## src/rtl/rgb2luma_stage.sv

```systemverilog
// BT.601 RGB-to-luma conversion stage with delay-matched sync/valid,
// active-pixel position tracking and line/frame geometry checking.
module rgb2luma_stage #(
    parameter int H_ACTIVE = 1280,
    parameter int V_ACTIVE = 720,
    parameter int KR       = 77,
    parameter int KG       = 150,
    parameter int KB       = 29
) (
    input  logic        clk,
    input  logic        rst,
    input  logic [7:0]  r_i,
    input  logic [7:0]  g_i,
    input  logic [7:0]  b_i,
    input  logic        dv_i,
    input  logic        hs_i,
    input  logic        vs_i,
    output logic [7:0]  y_o,
    output logic        dv_o,
    output logic        hs_o,
    output logic        vs_o,
    output logic [10:0] x_index,
    output logic [9:0]  y_index,
    output logic        line_err,
    output logic        frame_err
);

    localparam logic [7:0]  KR_W    = KR[7:0];
    localparam logic [7:0]  KG_W    = KG[7:0];
    localparam logic [7:0]  KB_W    = KB[7:0];
    localparam logic [10:0] H_ACT   = 11'(H_ACTIVE);
    localparam logic [9:0]  V_ACT   = 10'(V_ACTIVE);
    localparam logic [10:0] PCNT_MAX = 11'd2047;
    localparam logic [9:0]  LCNT_MAX = 10'd1023;

    // Round-to-nearest result is sum[15:8]; any carry into bit 16 clamps to white.
    function automatic logic [7:0] sat_luma(input logic [17:0] sum);
        if (sum[17:16] != 2'b00) begin
            sat_luma = 8'hFF;
        end else begin
            sat_luma = sum[15:8];
        end
    endfunction

    logic [15:0] r_pr;
    logic [15:0] r_pg;
    logic [15:0] r_pb;
    logic [17:0] r_sum;
    logic [7:0]  r_y;
    logic [2:0]  r_dv_sr;
    logic [2:0]  r_hs_sr;
    logic [2:0]  r_vs_sr;

    logic        r_dv_d;
    logic        r_hs_d;
    logic        r_vs_d;
    logic [10:0] r_pcnt;
    logic [9:0]  r_lcnt;
    logic        r_frame_seen;
    logic        r_line_err;
    logic        r_frame_err;

    logic        w_hs_rise;
    logic        w_dv_fall;
    logic        w_vs_rise;
    logic [10:0] w_pcnt_next;
    logic [9:0]  w_lcnt_inc;

    // Three-stage multiply / accumulate / saturate pipeline with matched control delay.
    always_ff @(posedge clk or negedge rst) begin
        if (!rst) begin
            r_pr    <= 16'd0;
            r_pg    <= 16'd0;
            r_pb    <= 16'd0;
            r_sum   <= 18'd0;
            r_y     <= 8'd0;
            r_dv_sr <= 3'd0;
            r_hs_sr <= 3'd0;
            r_vs_sr <= 3'd0;
        end else begin
            r_pr    <= {8'd0, KR_W} * {8'd0, r_i};
            r_pg    <= {8'd0, KG_W} * {8'd0, g_i};
            r_pb    <= {8'd0, KB_W} * {8'd0, b_i};
            r_sum   <= {2'b00, r_pr} + {2'b00, r_pg} + {2'b00, r_pb} + 18'd128;
            r_y     <= sat_luma(r_sum);
            r_dv_sr <= {r_dv_sr[1:0], dv_i};
            r_hs_sr <= {r_hs_sr[1:0], hs_i};
            r_vs_sr <= {r_vs_sr[1:0], vs_i};
        end
    end

    // Edge detection on the output-side controls and next-count selection.
    always_comb begin
        w_hs_rise   = r_hs_sr[2] & ~r_hs_d;
        w_dv_fall   = ~r_dv_sr[2] & r_dv_d;
        w_vs_rise   = r_vs_sr[2] & ~r_vs_d;
        w_pcnt_next = r_pcnt;
        w_lcnt_inc  = r_lcnt;
        if (w_hs_rise) begin
            // A pixel coinciding with the line start is the first pixel of the line.
            w_pcnt_next = r_dv_sr[2] ? 11'd1 : 11'd0;
        end else if (r_dv_sr[2] && (r_pcnt != PCNT_MAX)) begin
            w_pcnt_next = r_pcnt + 11'd1;
        end else begin
            w_pcnt_next = r_pcnt;
        end
        if (w_dv_fall && (r_lcnt != LCNT_MAX)) begin
            w_lcnt_inc = r_lcnt + 10'd1;
        end else begin
            w_lcnt_inc = r_lcnt;
        end
    end

    // Position counters and geometry error pulses.
    always_ff @(posedge clk or negedge rst) begin
        if (!rst) begin
            r_dv_d       <= 1'b0;
            r_hs_d       <= 1'b0;
            r_vs_d       <= 1'b0;
            r_pcnt       <= 11'd0;
            r_lcnt       <= 10'd0;
            r_frame_seen <= 1'b0;
            r_line_err   <= 1'b0;
            r_frame_err  <= 1'b0;
        end else begin
            r_dv_d     <= r_dv_sr[2];
            r_hs_d     <= r_hs_sr[2];
            r_vs_d     <= r_vs_sr[2];
            r_pcnt     <= w_pcnt_next;
            r_line_err <= w_dv_fall && (r_pcnt != H_ACT);
            if (w_vs_rise) begin
                // The line closing on this same cycle is included in the check.
                r_lcnt       <= 10'd0;
                r_frame_err  <= r_frame_seen && (w_lcnt_inc != V_ACT);
                r_frame_seen <= 1'b1;
            end else begin
                r_lcnt       <= w_lcnt_inc;
                r_frame_err  <= 1'b0;
                r_frame_seen <= r_frame_seen;
            end
        end
    end

    assign y_o       = r_y;
    assign dv_o      = r_dv_sr[2];
    assign hs_o      = r_hs_sr[2];
    assign vs_o      = r_vs_sr[2];
    assign x_index   = r_pcnt;
    assign y_index   = r_lcnt;
    assign line_err  = r_line_err;
    assign frame_err = r_frame_err;

endmodule

```

## config.mk

```make
export PLATFORM = ihp-sg13g2
export DESIGN_NAME = rgb2luma_stage
export DESIGN_NICKNAME = d
export VERILOG_FILES = /design/src/rtl/rgb2luma_stage.sv
export SDC_FILE = /design/constraint.sdc
export NUM_CORES = 1
export LEC_CHECK = 0
export BUFFER_PORTS_ARGS = -buffer_cell sg13g2_buf_2
export CELL_PAD_IN_SITES_DETAIL_PLACEMENT = 1
export CELL_PAD_IN_SITES_GLOBAL_PLACEMENT = 2
export CORE_MARGIN = 22
export CORE_UTILIZATION = 40
export DETAILED_ROUTE_END_ITERATION = 12
export PLACE_DENSITY = 0.9
export SYNTH_ARGS = -nofsm -noshare
export SYNTH_HDL_FRONTEND = slang
export SYNTH_SLANG_ARGS = --single-unit
```

## constraint.sdc

```tcl
create_clock -name clk -period 3.5 [get_ports clk]
set_clock_uncertainty 0.05 [all_clocks]
set_input_delay 0.35 -clock clk [delete_from_list [all_inputs] [get_ports clk]]
set_output_delay 0.35 -clock clk [all_outputs]
set_load 0.02 [all_outputs]
```

After elaboration in Yosys (flattened, before gate mapping)
Cells that the tools add are included.
{"block": "word_totals", "latchBits": 0, "reg_bits": 105, "ramBits": 0, "rom_bits": 0, "in_bits": 29, "out_inout_bits": 34, "mem_count": 0, "word_cells": 47}
{"block": "op_classes", "n_bitwise": 6, "n_eq_ne": 4, "shifts": 0, "mux": 7, "n_reduce_logical": 6, "addsub": 5, "mul": 3, "magnitude_cmp": 0, "div_mod_pow": 0}
{"op": "7-bit by 8-bit multiplier with 15-bit output (first input constant)", "count": 2}
{"op": "11-bit 2-to-1 mux", "count": 2}
{"op": "11-bit != test (second input constant)", "count": 2}
{"op": "10-bit 2-to-1 mux", "count": 2}
{"op": "10-bit != test (second input constant)", "count": 2}
{"op": "17-bit by 13-bit adder with 18-bit output", "count": 1}
{"op": "18-bit by 8-bit adder with 18-bit output (second input constant)", "count": 1}
{"op": "15-bit by 16-bit adder with 17-bit output", "count": 1}
{"op": "5-bit by 8-bit multiplier with 13-bit output (first input constant)", "count": 1}
{"op": "11-bit by 1-bit adder with 11-bit output (second input constant)", "count": 1}
{"op": "10-bit by 1-bit adder with 10-bit output (second input constant)", "count": 1}
{"op": "8-bit 2-to-1 mux", "count": 1}
{"op": "1-bit logical AND", "count": 4}
{"op": "2-bit nonzero test", "count": 2}
{"op": "1-bit AND", "count": 3}
{"op": "1-bit inverter", "count": 3}
{"op": "1-bit 2-to-1 mux", "count": 2}

Logic depth before layout (Yosys ltp)
Gate-level depths: netlist of the first run.
{"block": "logic_depth", "depth_word": 7, "ltp_mapped": 15, "depth_no_buf": 11}

Worst setup path after synthesis of the first run
No wires, ideal clock.
{"block": "synth_timing", "kind": "input -> register", "startpoint": "input port r_i[5]", "endpoint": "register r_pr[13]", "setup_ns": 0.118, "arrival_time_ns": 1.880, "n_path_buf": 2, "stages": 13, "required_time_ns": 3.332, "path_slack_ns": 1.452, "path_cell_list": "buf_8 -> xor2_1 -> mux2_1 -> mux2_1 -> a22oi_1 -> buf_2 -> mux2_1 -> mux2_1 -> nand3_1 -> a21oi_1 -> or2_1 -> o21ai_1 -> mux2_1"}
{"block": "synth_between", "elab_chain_len": 1}
{"item": "from (decl)", "line": "12", "text": "input logic [7:0] r_i,"}
{"item": "7-bit by 8-bit multiplier with 15-bit output", "line": "81", "text": "r_pr <= {8'd0, KR_W} * {8'd0, r_i};"}
{"item": "to (signal assigned)", "line": "81"}
{"item": "to (decl)", "line": "45", "text": "logic [15:0] r_pr;"}
Every way passes these cells.
A chain may end at the register's enable or synchronous reset.

Worst setup path after layout of the first run
{"block": "layout_timing", "startpoint": "register r_pg[4]", "endpoint": "register r_sum[15]"}
{"block": "layout_between", "elab_chain_len": 3}
{"item": "from (decl)", "line": "46", "text": "logic [15:0] r_pg;"}
{"item": "from (signal assigned)", "line": "82", "text": "r_pg <= {8'd0, KG_W} * {8'd0, g_i};"}
{"item": "15-bit by 16-bit adder with 17-bit output", "line": "84", "text": "r_sum <= {2'b00, r_pr} + {2'b00, r_pg} + {2'b00, r_pb} + 18'd128;"}
{"item": "17-bit by 13-bit adder with 18-bit output", "line": "84"}
{"item": "18-bit by 8-bit adder with 18-bit output", "line": "84"}
{"item": "to (signal assigned)", "line": "84"}
{"item": "to (decl)", "line": "48", "text": "logic [17:0] r_sum;"}
Every way passes these cells.

==> results.md, run 1 <==
* Status: complete, but fails checks
* Failing checks: max-fanout violations
* # setup viols final at 0
* DRT iter0 DRCs at 280
* Fmax at around 470 MHz
* CTS max path bufs at 2
* Worst Hold Class: input pin to flop
* Die span in x at ~230 um
* Static leakage at 1140 nW
* DP Area at between 10000 and 15000 sq um
* First-pass iteration count of the detailed router at 4
* CP Launch Type: flop
* Cells after Synth at 1003
* DR WL Metal4 at approximately 390 um
* Worst-path maximum fanout at 5
* Critical Path AT at 2.26 ns
* Post-layout util at 0.444
* Starting Density at 0.409
* Mapped Area at roughly 14000 sq um
* Commonest cells post-synth: nor2_1 (108), nand2_1 (98), xnor2_1 (98)
* Antenna violations before repair at 0
* Final std cells w/o fill at 1084
* DRT Metal2 WL at around 15000 um
* Worst skew pair latency at about 0.30 ns
* Post-layout min period at 2.14 ns
* Setup Buffers After CTS at 0
* DPL Wire Length at 21200 um
* Clk root buf: buf_8
* Rel. slew slack at 0.868
* Leading cell type by number of instances after synthesis: nor2_1
* RePlAce Congestion at 0.494
* Routed length per placed instance at 24.2 um
* Pins over their fanout limit at 1
* Core area at 33500 sq um
* RSZ-0062 raised after global routing: no
* Synthesis warning total at 1
* GRT Util Overall at 0.0671
* TritonCTS buffer count at 17
* Hold-fix buffers, CTS at 0
* DR DRC count at 0
* Critical path type: flop to flop
* Final Power at 4.60 mW
* Power density over the cells at 309 nW/um^2
* IO Port Bufs at slightly above 60
* Reg clk slew, reported paths at 0.03 ns
* Post-synth top flop: dfrbpq_1
* FF+latch count, synth at 96
* VDD IR max at about 6.6 mV
* Via/cell ratio at around 6.2
* Number of global-route vias before repair at 6929
* Final hold vios at 0
* Yosys top cell area share at 0.343
* Layout cell share with drive strength beyond 1 at 0.0830
* Syn Nets at 1032
* Diodes inserted at 0
* Largest net degree at the start of global routing at 17
* Measured slew at the worst slew-check pin at 0.330 ns
* H-tree Lvls at 4
* Die area at 52500 sq um
* Netlist cell types at 36
* FILL cells at 2406
* Placed cell count at 1067
* Global-route wire length before repair at 42400 um
* Fin crit share at 0.611
* Fin area at 14900 sq um
* Grt ovf at 0
* Vias at 6739
* DR WL Metal3 at 11100 um
* Setup TNS Final at 0 ns
* CTS tree: done
* I/O Pins at 63
* CP required at 3.62 ns
* Critical path capture point type: flop
* Top cells by area, synth: dfrbpq_1 (34%), xnor2_1 (10%), o21ai_1 (6.0%)
* Post-Syn Area per Cell at 13.7 sq um
* Fin nets at 1115
* Sequential share of the synthesized area at 0.343
* Pins Over Slew Limit at 0
* Antenna violation net count after detailed routing at 0
* Clk sinks at 96
* Tap Count at 0
* WL final at 26300 um
* FP Rows at between 40 and 50
* Chip Height at 229 um
* Total of max-cap violations at 0
* Leading area contributor after synthesis: dfrbpq_1
* Layout area overhead at 8.67%
* CTS resizes at 0
==> sequential cells by signal (all words and copies together) (netlist names) <==
register / count
r_dv_d: 1
r_pb: 13
r_sum: 9
r_pg: 15
r_vs_d: 1
r_frame_seen: 1
line_err: 1
r_hs_sr: 3
x_index: 11
r_dv_sr: 3
frame_err: 1
r_hs_d: 1
y_o: 8
r_pr: 15
r_vs_sr: 3
y_index: 10
==> worst max-delay path, cell delays in order (launching register included) <==
cell and delay (ns):
dfrbpq_1 0.22, o21ai_1 0.21, nand2_2 0.14, nor4_1 0.17, nor2b_1 0.09, a221oi_1 0.28, nand3b_1 0.14, nand4_1 0.28
a21oi_2 0.17, a21oi_2 0.06, o21ai_1 0.11, xnor2_1 0.11
==> worst paths after layout <==
kind                                       from                   end  slack (ns)  cells after the start
max                           r_pg[4]$_DFF_PN0_   r_sum[15]$_DFF_PN0_        1.36                     11
min                                        hs_i  r_hs_sr[0]$_DFF_PN0_        0.09                      1
max reg2reg                   r_pg[4]$_DFF_PN0_   r_sum[15]$_DFF_PN0_        1.36                     11
min reg2reg                r_hs_sr[0]$_DFF_PN0_  r_hs_sr[1]$_DFF_PN0_        0.14                      0
max in group asynchronous                   rst     r_pb[1]$_DFF_PN0_        2.33                      4
min in group asynchronous                   rst  y_index[7]$_DFF_PN0_        0.25                      1
==> cell families after synthesis <==
group | share of synthesized area
muxes | 0.0160
buffers and inverters | 0.0625
AOI/OAI and AO/OA | 0.172
DFF | 0.343
and+or+nand+nor | 0.258
xor gates and xnor gates | 0.148
==> final cells by class <==
cell class | count | area, sq um | share of cell area
inverters | 32 | 174 | 0.0117
flip-flops and latches | 96 | 4700 | 0.316
repair buffers | 139 | 1120 | 0.0753
clock buffers | 17 | 749 | 0.0503
multi-input cells | 800 | 8140 | 0.547
==> where the power goes <==
group / internal [mW] / switching, mW / total (mW)
combinational: 0.731 / 0.936 / 1.67
clock: 0.683 / 0.314 / 0.998
sequential: 1.84 / 0.101 / 1.94
total: 3.25 / 1.35 / 4.60
==> per-stage QoR <==
stage,setup slack [ns],hold slack (ns)
2_1_floorplan,1.45,0.134
3_3_place_gp,1.18,0.135
3_5_place_dp,1.11,0.138
4_1_cts,1.35,0.0795
5_1_grt,1.20,0.0633
6_report,1.36,0.0948
==> cells in the final DEF, fill, tap and decap left out, drive strengths merged <==
cell type / count
o21ai: 91
nor4: 11
nor2: 108
nand3: 28
mux2: 12
or3: 4
or2: 22
nand3b: 8
xnor2: 98
nand2b: 30
and2: 24
a21oi: 77
dfrbpq: 96
or4: 1
a221oi: 13
nor2b: 30
nor3: 24
xor2: 42
and3: 7
nand4: 15
and4: 2
inv: 32
buf: 156
nand2: 99
a22oi: 31
a21o: 23
==> layer usage <==
metal / track usage / share of wire
Metal2: 0.177 / 0.56
Metal3: 0.100 / 0.42
Metal5: 0 / 0.00027
Metal4: 0 / 0.015
(Power assumes the default switching activity.)
==> inputs of run 2 (changes only) <==
--- a/config.mk
+++ b/config.mk
@@ -9,9 +9,9 @@
 export CELL_PAD_IN_SITES_DETAIL_PLACEMENT = 1
 export CELL_PAD_IN_SITES_GLOBAL_PLACEMENT = 2
 export CORE_MARGIN = 22
-export CORE_UTILIZATION = 40
+export CORE_UTILIZATION = 36
 export DETAILED_ROUTE_END_ITERATION = 12
-export PLACE_DENSITY = 0.9
+export PLACE_DENSITY = 0.85
 export SYNTH_ARGS = -nofsm -noshare
 export SYNTH_HDL_FRONTEND = slang
 export SYNTH_SLANG_ARGS = --single-unit
==> constraint.sdc (replaced) <==
create_clock -name clk -period 1.8 [get_ports clk]
set_clock_uncertainty 0.05 [all_clocks]
set_input_delay 0.18 -clock clk [delete_from_list [all_inputs] [get_ports clk]]
set_output_delay 0.18 -clock clk [all_outputs]
set_load 0.02 [all_outputs]
==> run 2 against run 1 <==
The run ends with max-fanout violations, negative setup slack unresolved. Wire length grew 14%. Combinational power increased to 2.5 times the previous value. Sequential share of layout area down 3.1 points. Via count rose by 12%. Sequential power is 94% higher. Critical path depth increased by 2. Setup slack worse by 1.5 ns. Cell area grew 11%. Non-clock buffer count up 192. Critical path type unchanged. Largest cell class unchanged.
==> results.md, run 2 (synthesis gave the netlist of run 1 again) <==
* Critical R2R Capture: r_sum[16]$_DFF_PN0_
* Critical path capture point type: flop
* DP Area at 15500 sq um (+9.3%)
* Final Power at 9.94 mW (+120%)
* FP Rows at 51 (+6.3%)
* Static leakage at 1270 nW (+11%)
* WHS at 0.0584 ns (-0.0364 ns)
* Global-route wire length before repair at 48400 um (+14%)
* Antenna violation net count after detailed routing at 0 (unchanged)
* IO Port Bufs at 62 (unchanged)
* Critical Path AT at 2.04 ns (-0.22 ns)
* Number of global-route vias before repair at 7818 (+13%)
* Worst-path maximum fanout at 5 (unchanged)
* VDD IR max at 15.9 mV (+140%)
* Fin nets at 1307 (+17%)
* DR DRC count at 0 (unchanged)
* Via/cell ratio at 5.93 (-4.6%)
* GRT Util Overall at 0.0690 (+0.00189)
* Fin crit share at 1.08 (+0.466)
* Clk sinks at 96 (unchanged)
* Die span in x at 239 um (+4.4%)
* Power density over the cells at 601 nW/um^2 (+95%)
* Worst Hold Class: input pin to flop
* CTS max path bufs at 2 (unchanged)
* Final std cells w/o fill at 1276 (+18%)
* Global routing's busiest layer: Metal2
* Failing checks: max-fanout violations, negative setup slack
* Diodes inserted at 0 (unchanged)
* WL final at 30000 um (+14%)
* Status: complete, but fails checks
* Core area at 37600 sq um (+12%)
* Worst slack, placed at -0.257 ns (-1.37 ns)
* Clk root buf: buf_8
* Metal4 Usage GRT at 0.00198 (+0.00198)
* H-tree Lvls at 4 (unchanged)
* Antenna violations before repair at 0 (unchanged)
* # setup viols final at 6 (+6)
* Rel. slew slack at 0.861 (-0.00722)
* RePlAce Congestion at 0.521 (+5.4%)
* Worst skew pair latency at 0.30 ns (about the same)
* Final setup margin at -0.140 ns (-1.50 ns)
* Post-layout min period at 1.94 ns (-0.199 ns)
* CTS tree: done
* R2R setup slack at -0.14 ns (-1.50 ns)
* Metal2 Use GR at 0.185 (+0.00826)
* Worst reg2reg startpoint: r_pb[6]$_DFF_PN0_
* Starting Density at 0.365 (-0.0439)
* Layout area overhead at 20.6%
* Routed length per placed instance at 23.5 um (-3.1%)
* RSZ-0062 raised after global routing: yes
* Top Registers: r_pg x15, r_pr x15, r_pb x13
* Post-layout util at 0.440 (-0.00409)
* CP Launch Type: flop
* Setup TNS Final at -0.616 ns (-0.616 ns)
* Largest net degree at the start of global routing at 17 (unchanged)
* I/O Pins at 63 (unchanged)
* Reg clk slew, reported paths at 0.03 ns (about the same)
* GR Layer Usage Metal3 at 0.0987 (-0.00145)
* Vias at 7569 (+12%)
* Grt ovf at 0 (unchanged)
* Fmax at 516 MHz (+10%)
* CP required at 1.90 ns (-1.72 ns)
* Total of max-cap violations at 0 (unchanged)
* Placed cell count at 1226 (+15%)
* Pins over their fanout limit at 1 (unchanged)
* Worst hold start: r_i[1]
* DPL Wire Length at 23700 um (+12%)
* Chip Height at 239 um (+4.4%)
* Worst r2r path cells at 13 (+2)
* Fin area at 16500 sq um (+11%)
* TritonCTS buffer count at 17 (unchanged)
* Most common cell after layout, fill and taps aside: buf_1
* DRT iter0 DRCs at 325 (+16%)
* Critical path type: flop to flop
* Final hold vios at 0 (unchanged)
* First-pass iteration count of the detailed router at 4 (unchanged)
* Pins Over Slew Limit at 0 (unchanged)
* Die area at 57200 sq um (+8.9%)
* Measured slew at the worst slew-check pin at 0.348 ns (+0.0181 ns)
* Tap Count at 0 (unchanged)
* WHS Endpoint: r_pr[1]$_DFF_PN0_
* WHS Path Cells at 2 (+1)
* Layout cell share with drive strength beyond 1 at 0.114 (+0.0314)
* Most frequent cells in the layout: buf_1 (222), nor2_1 (106), xnor2_1 (98)
run 2: changes by cell type in the layout (fill, tap and decap cells not counted), sizes merged:
cell / previous run / this run
buf: 156 / 345
dlygate4sd3: 0 / 3
run 2: worst max-delay path by stage:
| stage | depth (start not counted) | endpoint | from |
|---|---|---|---|
| floorplan | 13 | r_pr[13]$_DFF_PN0_ | r_i[1] |
| detailed placement | 14 | r_pr[14]$_DFF_PN0_ | r_i[5] |
| CTS | 13 | r_sum[14]$_DFF_PN0_ | r_pr[7]$_DFF_PN0_ |
| global route | 13 | r_sum[16]$_DFF_PN0_ | r_pb[6]$_DFF_PN0_ |
| global placement | 13 | r_pr[13]$_DFF_PN0_ | r_i[5] |
| finish | 13 | r_sum[16]$_DFF_PN0_ | r_pb[6]$_DFF_PN0_ |
run 2: routing by layer:
| layer | part of all wire | vias to the layer above | routed length (um) |
|---|---|---|---|
| Metal1 | - | 4024 | - |
| Metal2 | 0.57 | 3453 | 17200 |
| Metal3 | 0.41 | 92 | 12200 |
| Metal4 | 0.020 | 0 | 611 |
| Metal5 | 0 | - | 0 |
run 2: final cells by class:
class,count,area [sq um]
inverters,32,176
clock buffers,17,749
flip-flops and latches,96,4710
multi-input cells,800,8170
fillers,2783,21000
repair buffers,331,2730
run 2: what timing repair did:
| action | CTS | global route |
|---|---|---|
| gates resized for setup | 4 | 16 |
| setup endpoints to repair | 4 | 12 |
| setup buffers | 20 | 14 |
| hold endpoints to repair | 3 | 0 |
| pin swaps | 12 | 18 |
| hold buffers | 3 | 0 |
run 2: worst max-delay path, cell delays in order (launching register included):
cell and delay, ns:
dfrbpq_1 0.19, xor2_1 0.12, xnor2_1 0.20, nand3_1 0.14, a21o_1 0.14, a221oi_1 0.15
buf_2 0.13, nand2b_2 0.10, buf_2 0.09, nand2_2 0.05, a21oi_2 0.08, a21o_1 0.12
a22oi_1 0.07, a221oi_1 0.17
run 2: power by group:
part	switching (mW)	internal, mW	total [mW]
clock network	0.627	1.33	1.96
logic	2.19	2.03	4.22
registers	0.192	3.58	3.77
==> inputs of run 3 (changes only) <==
--- a/config.mk
+++ b/config.mk
@@ -8,9 +8,11 @@
 export BUFFER_PORTS_ARGS = -buffer_cell sg13g2_buf_2
 export CELL_PAD_IN_SITES_DETAIL_PLACEMENT = 1
 export CELL_PAD_IN_SITES_GLOBAL_PLACEMENT = 2
-export CORE_MARGIN = 22
+export CORE_MARGIN = 25
 export CORE_UTILIZATION = 36
 export DETAILED_ROUTE_END_ITERATION = 12
+export GPL_ROUTABILITY_DRIVEN = 1
+export GPL_TIMING_DRIVEN = 0
 export PLACE_DENSITY = 0.85
 export SYNTH_ARGS = -nofsm -noshare
 export SYNTH_HDL_FRONTEND = slang
==> run 3 against run 2 <==
The run still ends with max-fanout violations, negative setup slack unresolved. Hold slack better by 0.084 ns. Critical path depth stayed put. Clock-buffer cell count unchanged. Critical endpoint is now r_sum[15]$_DFF_PN0_. Flip-flop and latch count unchanged. Wire length up 6.5%.
==> results.md, run 3 (synthesis gave the netlist of run 1 again) <==
* Placed cell count at 1120 (-8.6%)
* DR WL Metal4 at 923 um (+51%)
* Worst-path maximum fanout at 5 (unchanged)
* DR WL Metal3 at 13300 um (+9.1%)
* I/O Pins at 63 (unchanged)
* # setup viols final at 5 (-1)
* Most frequent cells in the layout: buf_1 (147), nor2_1 (104), xnor2_1 (98)
* Diodes inserted at 0 (unchanged)
* CTS max path bufs at 2 (unchanged)
* Antenna violation net count after detailed routing at 0 (unchanged)
* Die span in x at 245 um (+2.5%)
* Launch point of the worst path: r_pg[6]$_DFF_PN0_
* Post-layout min period at 1.90 ns (-0.0434 ns)
* Fin nets at 1254 (-4.1%)
* Via/cell ratio at 6.13 (+3.4%)
* IO Port Bufs at 51 (-18%)
* Measured slew at the worst slew-check pin at 0.321 ns (-0.0275 ns)
* H-tree Lvls at 4 (unchanged)
* Number of global-route vias before repair at 7617 (-2.6%)
* Top layer in use: Metal4
* Fin crit share at 1.05 (-0.0241)
* TritonCTS buffer count at 17 (unchanged)
* Global-route wire length before repair at 49100 um (+1.5%)
* CP Launch Type: flop
* Chip Height at 245 um (+2.5%)
* Final setup margin at -0.0961 ns (+0.0434 ns)
* Worst slack, placed at -0.727 ns (-0.470 ns)
* DRT iter0 DRCs at 429 (+32%)
* CP required at 1.92 ns (+0.02 ns)
* Routed length per placed instance at 26.1 um (+11%)
* Critical path capture point type: flop
* Clk sinks at 96 (unchanged)
* Pins Over Slew Limit at 0 (unchanged)
* VDD IR max at 17.6 mV (+11%)
* Final Power at 9.54 mW (-4.0%)
* DR DRC count at 0 (unchanged)
* CP endpoint: r_sum[15]$_DFF_PN0_
* Fmax at 527 MHz (+2.3%)
* Core area at 37500 sq um (-0.25%)
* Clk root buf: buf_8
* R2R setup slack at -0.1 ns (+0.04 ns)
* Tap Count at 0 (unchanged)
* Die area at 60100 sq um (+5.1%)
* Starting Density at 0.366 (+0.000901)
* Most common cell after layout, fill and taps aside: buf_1
* DPL Wire Length at 24000 um (+1.4%)
* Power density over the cells at 575 nW/um^2 (-4.4%)
* Failing checks: max-fanout violations, negative setup slack
* CTS tree: done
* RSZ-0062 raised after global routing: yes
* RePlAce Congestion at 0.498 (-4.4%)
* Reg clk slew, reported paths at 0.03 ns (about the same)
* Worst r2r path cells at 13 (unchanged)
* DRT Metal2 WL at 17700 um (+3.0%)
* Top Registers: r_pg x15, r_pr x15, r_pb x13
* GRT Util Overall at 0.0670 (-0.00199)
* Static leakage at 1280 nW (+1.2%)
* FP Rows at 51 (unchanged)
* Critical R2R Capture: r_sum[15]$_DFF_PN0_
* Largest net degree at the start of global routing at 17 (unchanged)
* Worst hold start: r_vs_sr[0]$_DFF_PN0_
* Grt ovf at 0 (unchanged)
* Status: complete, but fails checks
* Rel. slew slack at 0.872 (+0.0110)
* Worst reg2reg startpoint: r_pg[6]$_DFF_PN0_
* Vias at 7503 (-0.87%)
* Worst skew pair latency at 0.29 ns (about the same)
* Antenna violations before repair at 0 (unchanged)
* Total of max-cap violations at 0 (unchanged)
* First-pass iteration count of the detailed router at 4 (unchanged)
* Worst Hold Class: flop to flop
* Critical Path AT at 2.02 ns (-0.02 ns)
* WL final at 31900 um (+6.5%)
* Layout area overhead at 21.2%
* Post-layout util at 0.443 (+0.00297)
* Critical path type: flop to flop
* Final hold vios at 0 (unchanged)
* Final std cells w/o fill at 1223 (-4.2%)
* Layout cell share with drive strength beyond 1 at 0.151 (+0.0368)
* Pins over their fanout limit at 1 (unchanged)
==> run 3: changes by cell type in the layout (fill, tap and decap cells not counted), moves of 3 or more <==
cell,previous run,this run
buf_2,97,85
nor4_2,0,3
a21oi_1,71,65
nor4_1,11,8
a21oi_2,6,12
buf_4,3,23
dlygate4sd3_1,3,8
inv_1,31,28
buf_1,222,147
buf_8,7,15
==> run 3: cell type report <==
cell class | instances | area, sq um
clock buffer | 17 | 749
sequential | 96 | 4710
fill | 2723 | 20900
buffer | 71 | 766
timing repair buffer | 207 | 1910
multi-input combinational | 800 | 8270
inverter | 32 | 189
==> run 3: where the power goes <==
group          internal [mW]  switching [mW]
combinational           1.85            2.01
sequential              3.58           0.179
clock                   1.33           0.603
==> run 3: layer usage <==
metal	up-vias	track usage
Metal5	-	0
Metal2	3433	0.171
Metal4	0	0.000496
Metal1	3911	-
Metal3	159	0.103
==> run 3: worst min path at each step <==
stage	endpoint	slack [ns]	cells after the start
after CTS	r_pb[2]$_DFF_PN0_	0.12	3
after global placement	r_dv_sr[2]$_DFF_PN0_	0.13	0
after global routing	r_hs_sr[2]$_DFF_PN0_	0.14	0
after detailed placement	r_hs_sr[2]$_DFF_PN0_	0.13	0
after floorplan	r_dv_sr[1]$_DFF_PN0_	0.13	0
final	r_vs_sr[1]$_DFF_PN0_	0.14	0
==> run 3: metrics by stage <==
stage	setup TNS, ns	hold slack [ns]	instance area [sq um]
3_5_place_dp	-8.34	0.135	14700
5_1_grt	-1.92	0.145	16600
3_3_place_gp	-4.84	0.134	14200
2_1_floorplan	-0.0856	0.134	13700
4_1_cts	-0.324	0.124	15900
6_report	-0.275	0.142	16600
==> run 3: repair_timing <==
item,in CTS,in global routing
gates resized for setup,29,91
endpoints found under the hold margin,8,0
hold buffers,8,0
endpoints found under the setup margin,17,25
setup buffers,38,44
pin swaps,31,53
gates cloned,0,0
==> run 3: critical path, stage by stage (launching register included) <==
cell,delay (ns)
dfrbpq_2,0.18
xor2_1,0.11
xnor2_1,0.15
or3_1,0.16
a21o_1,0.13
a221oi_1,0.21
buf_2,0.14
nand3b_1,0.07
nand4_1,0.12
buf_4,0.11
nor2b_2,0.06
a21oi_2,0.07
o21ai_1,0.10
xnor2_1,0.10
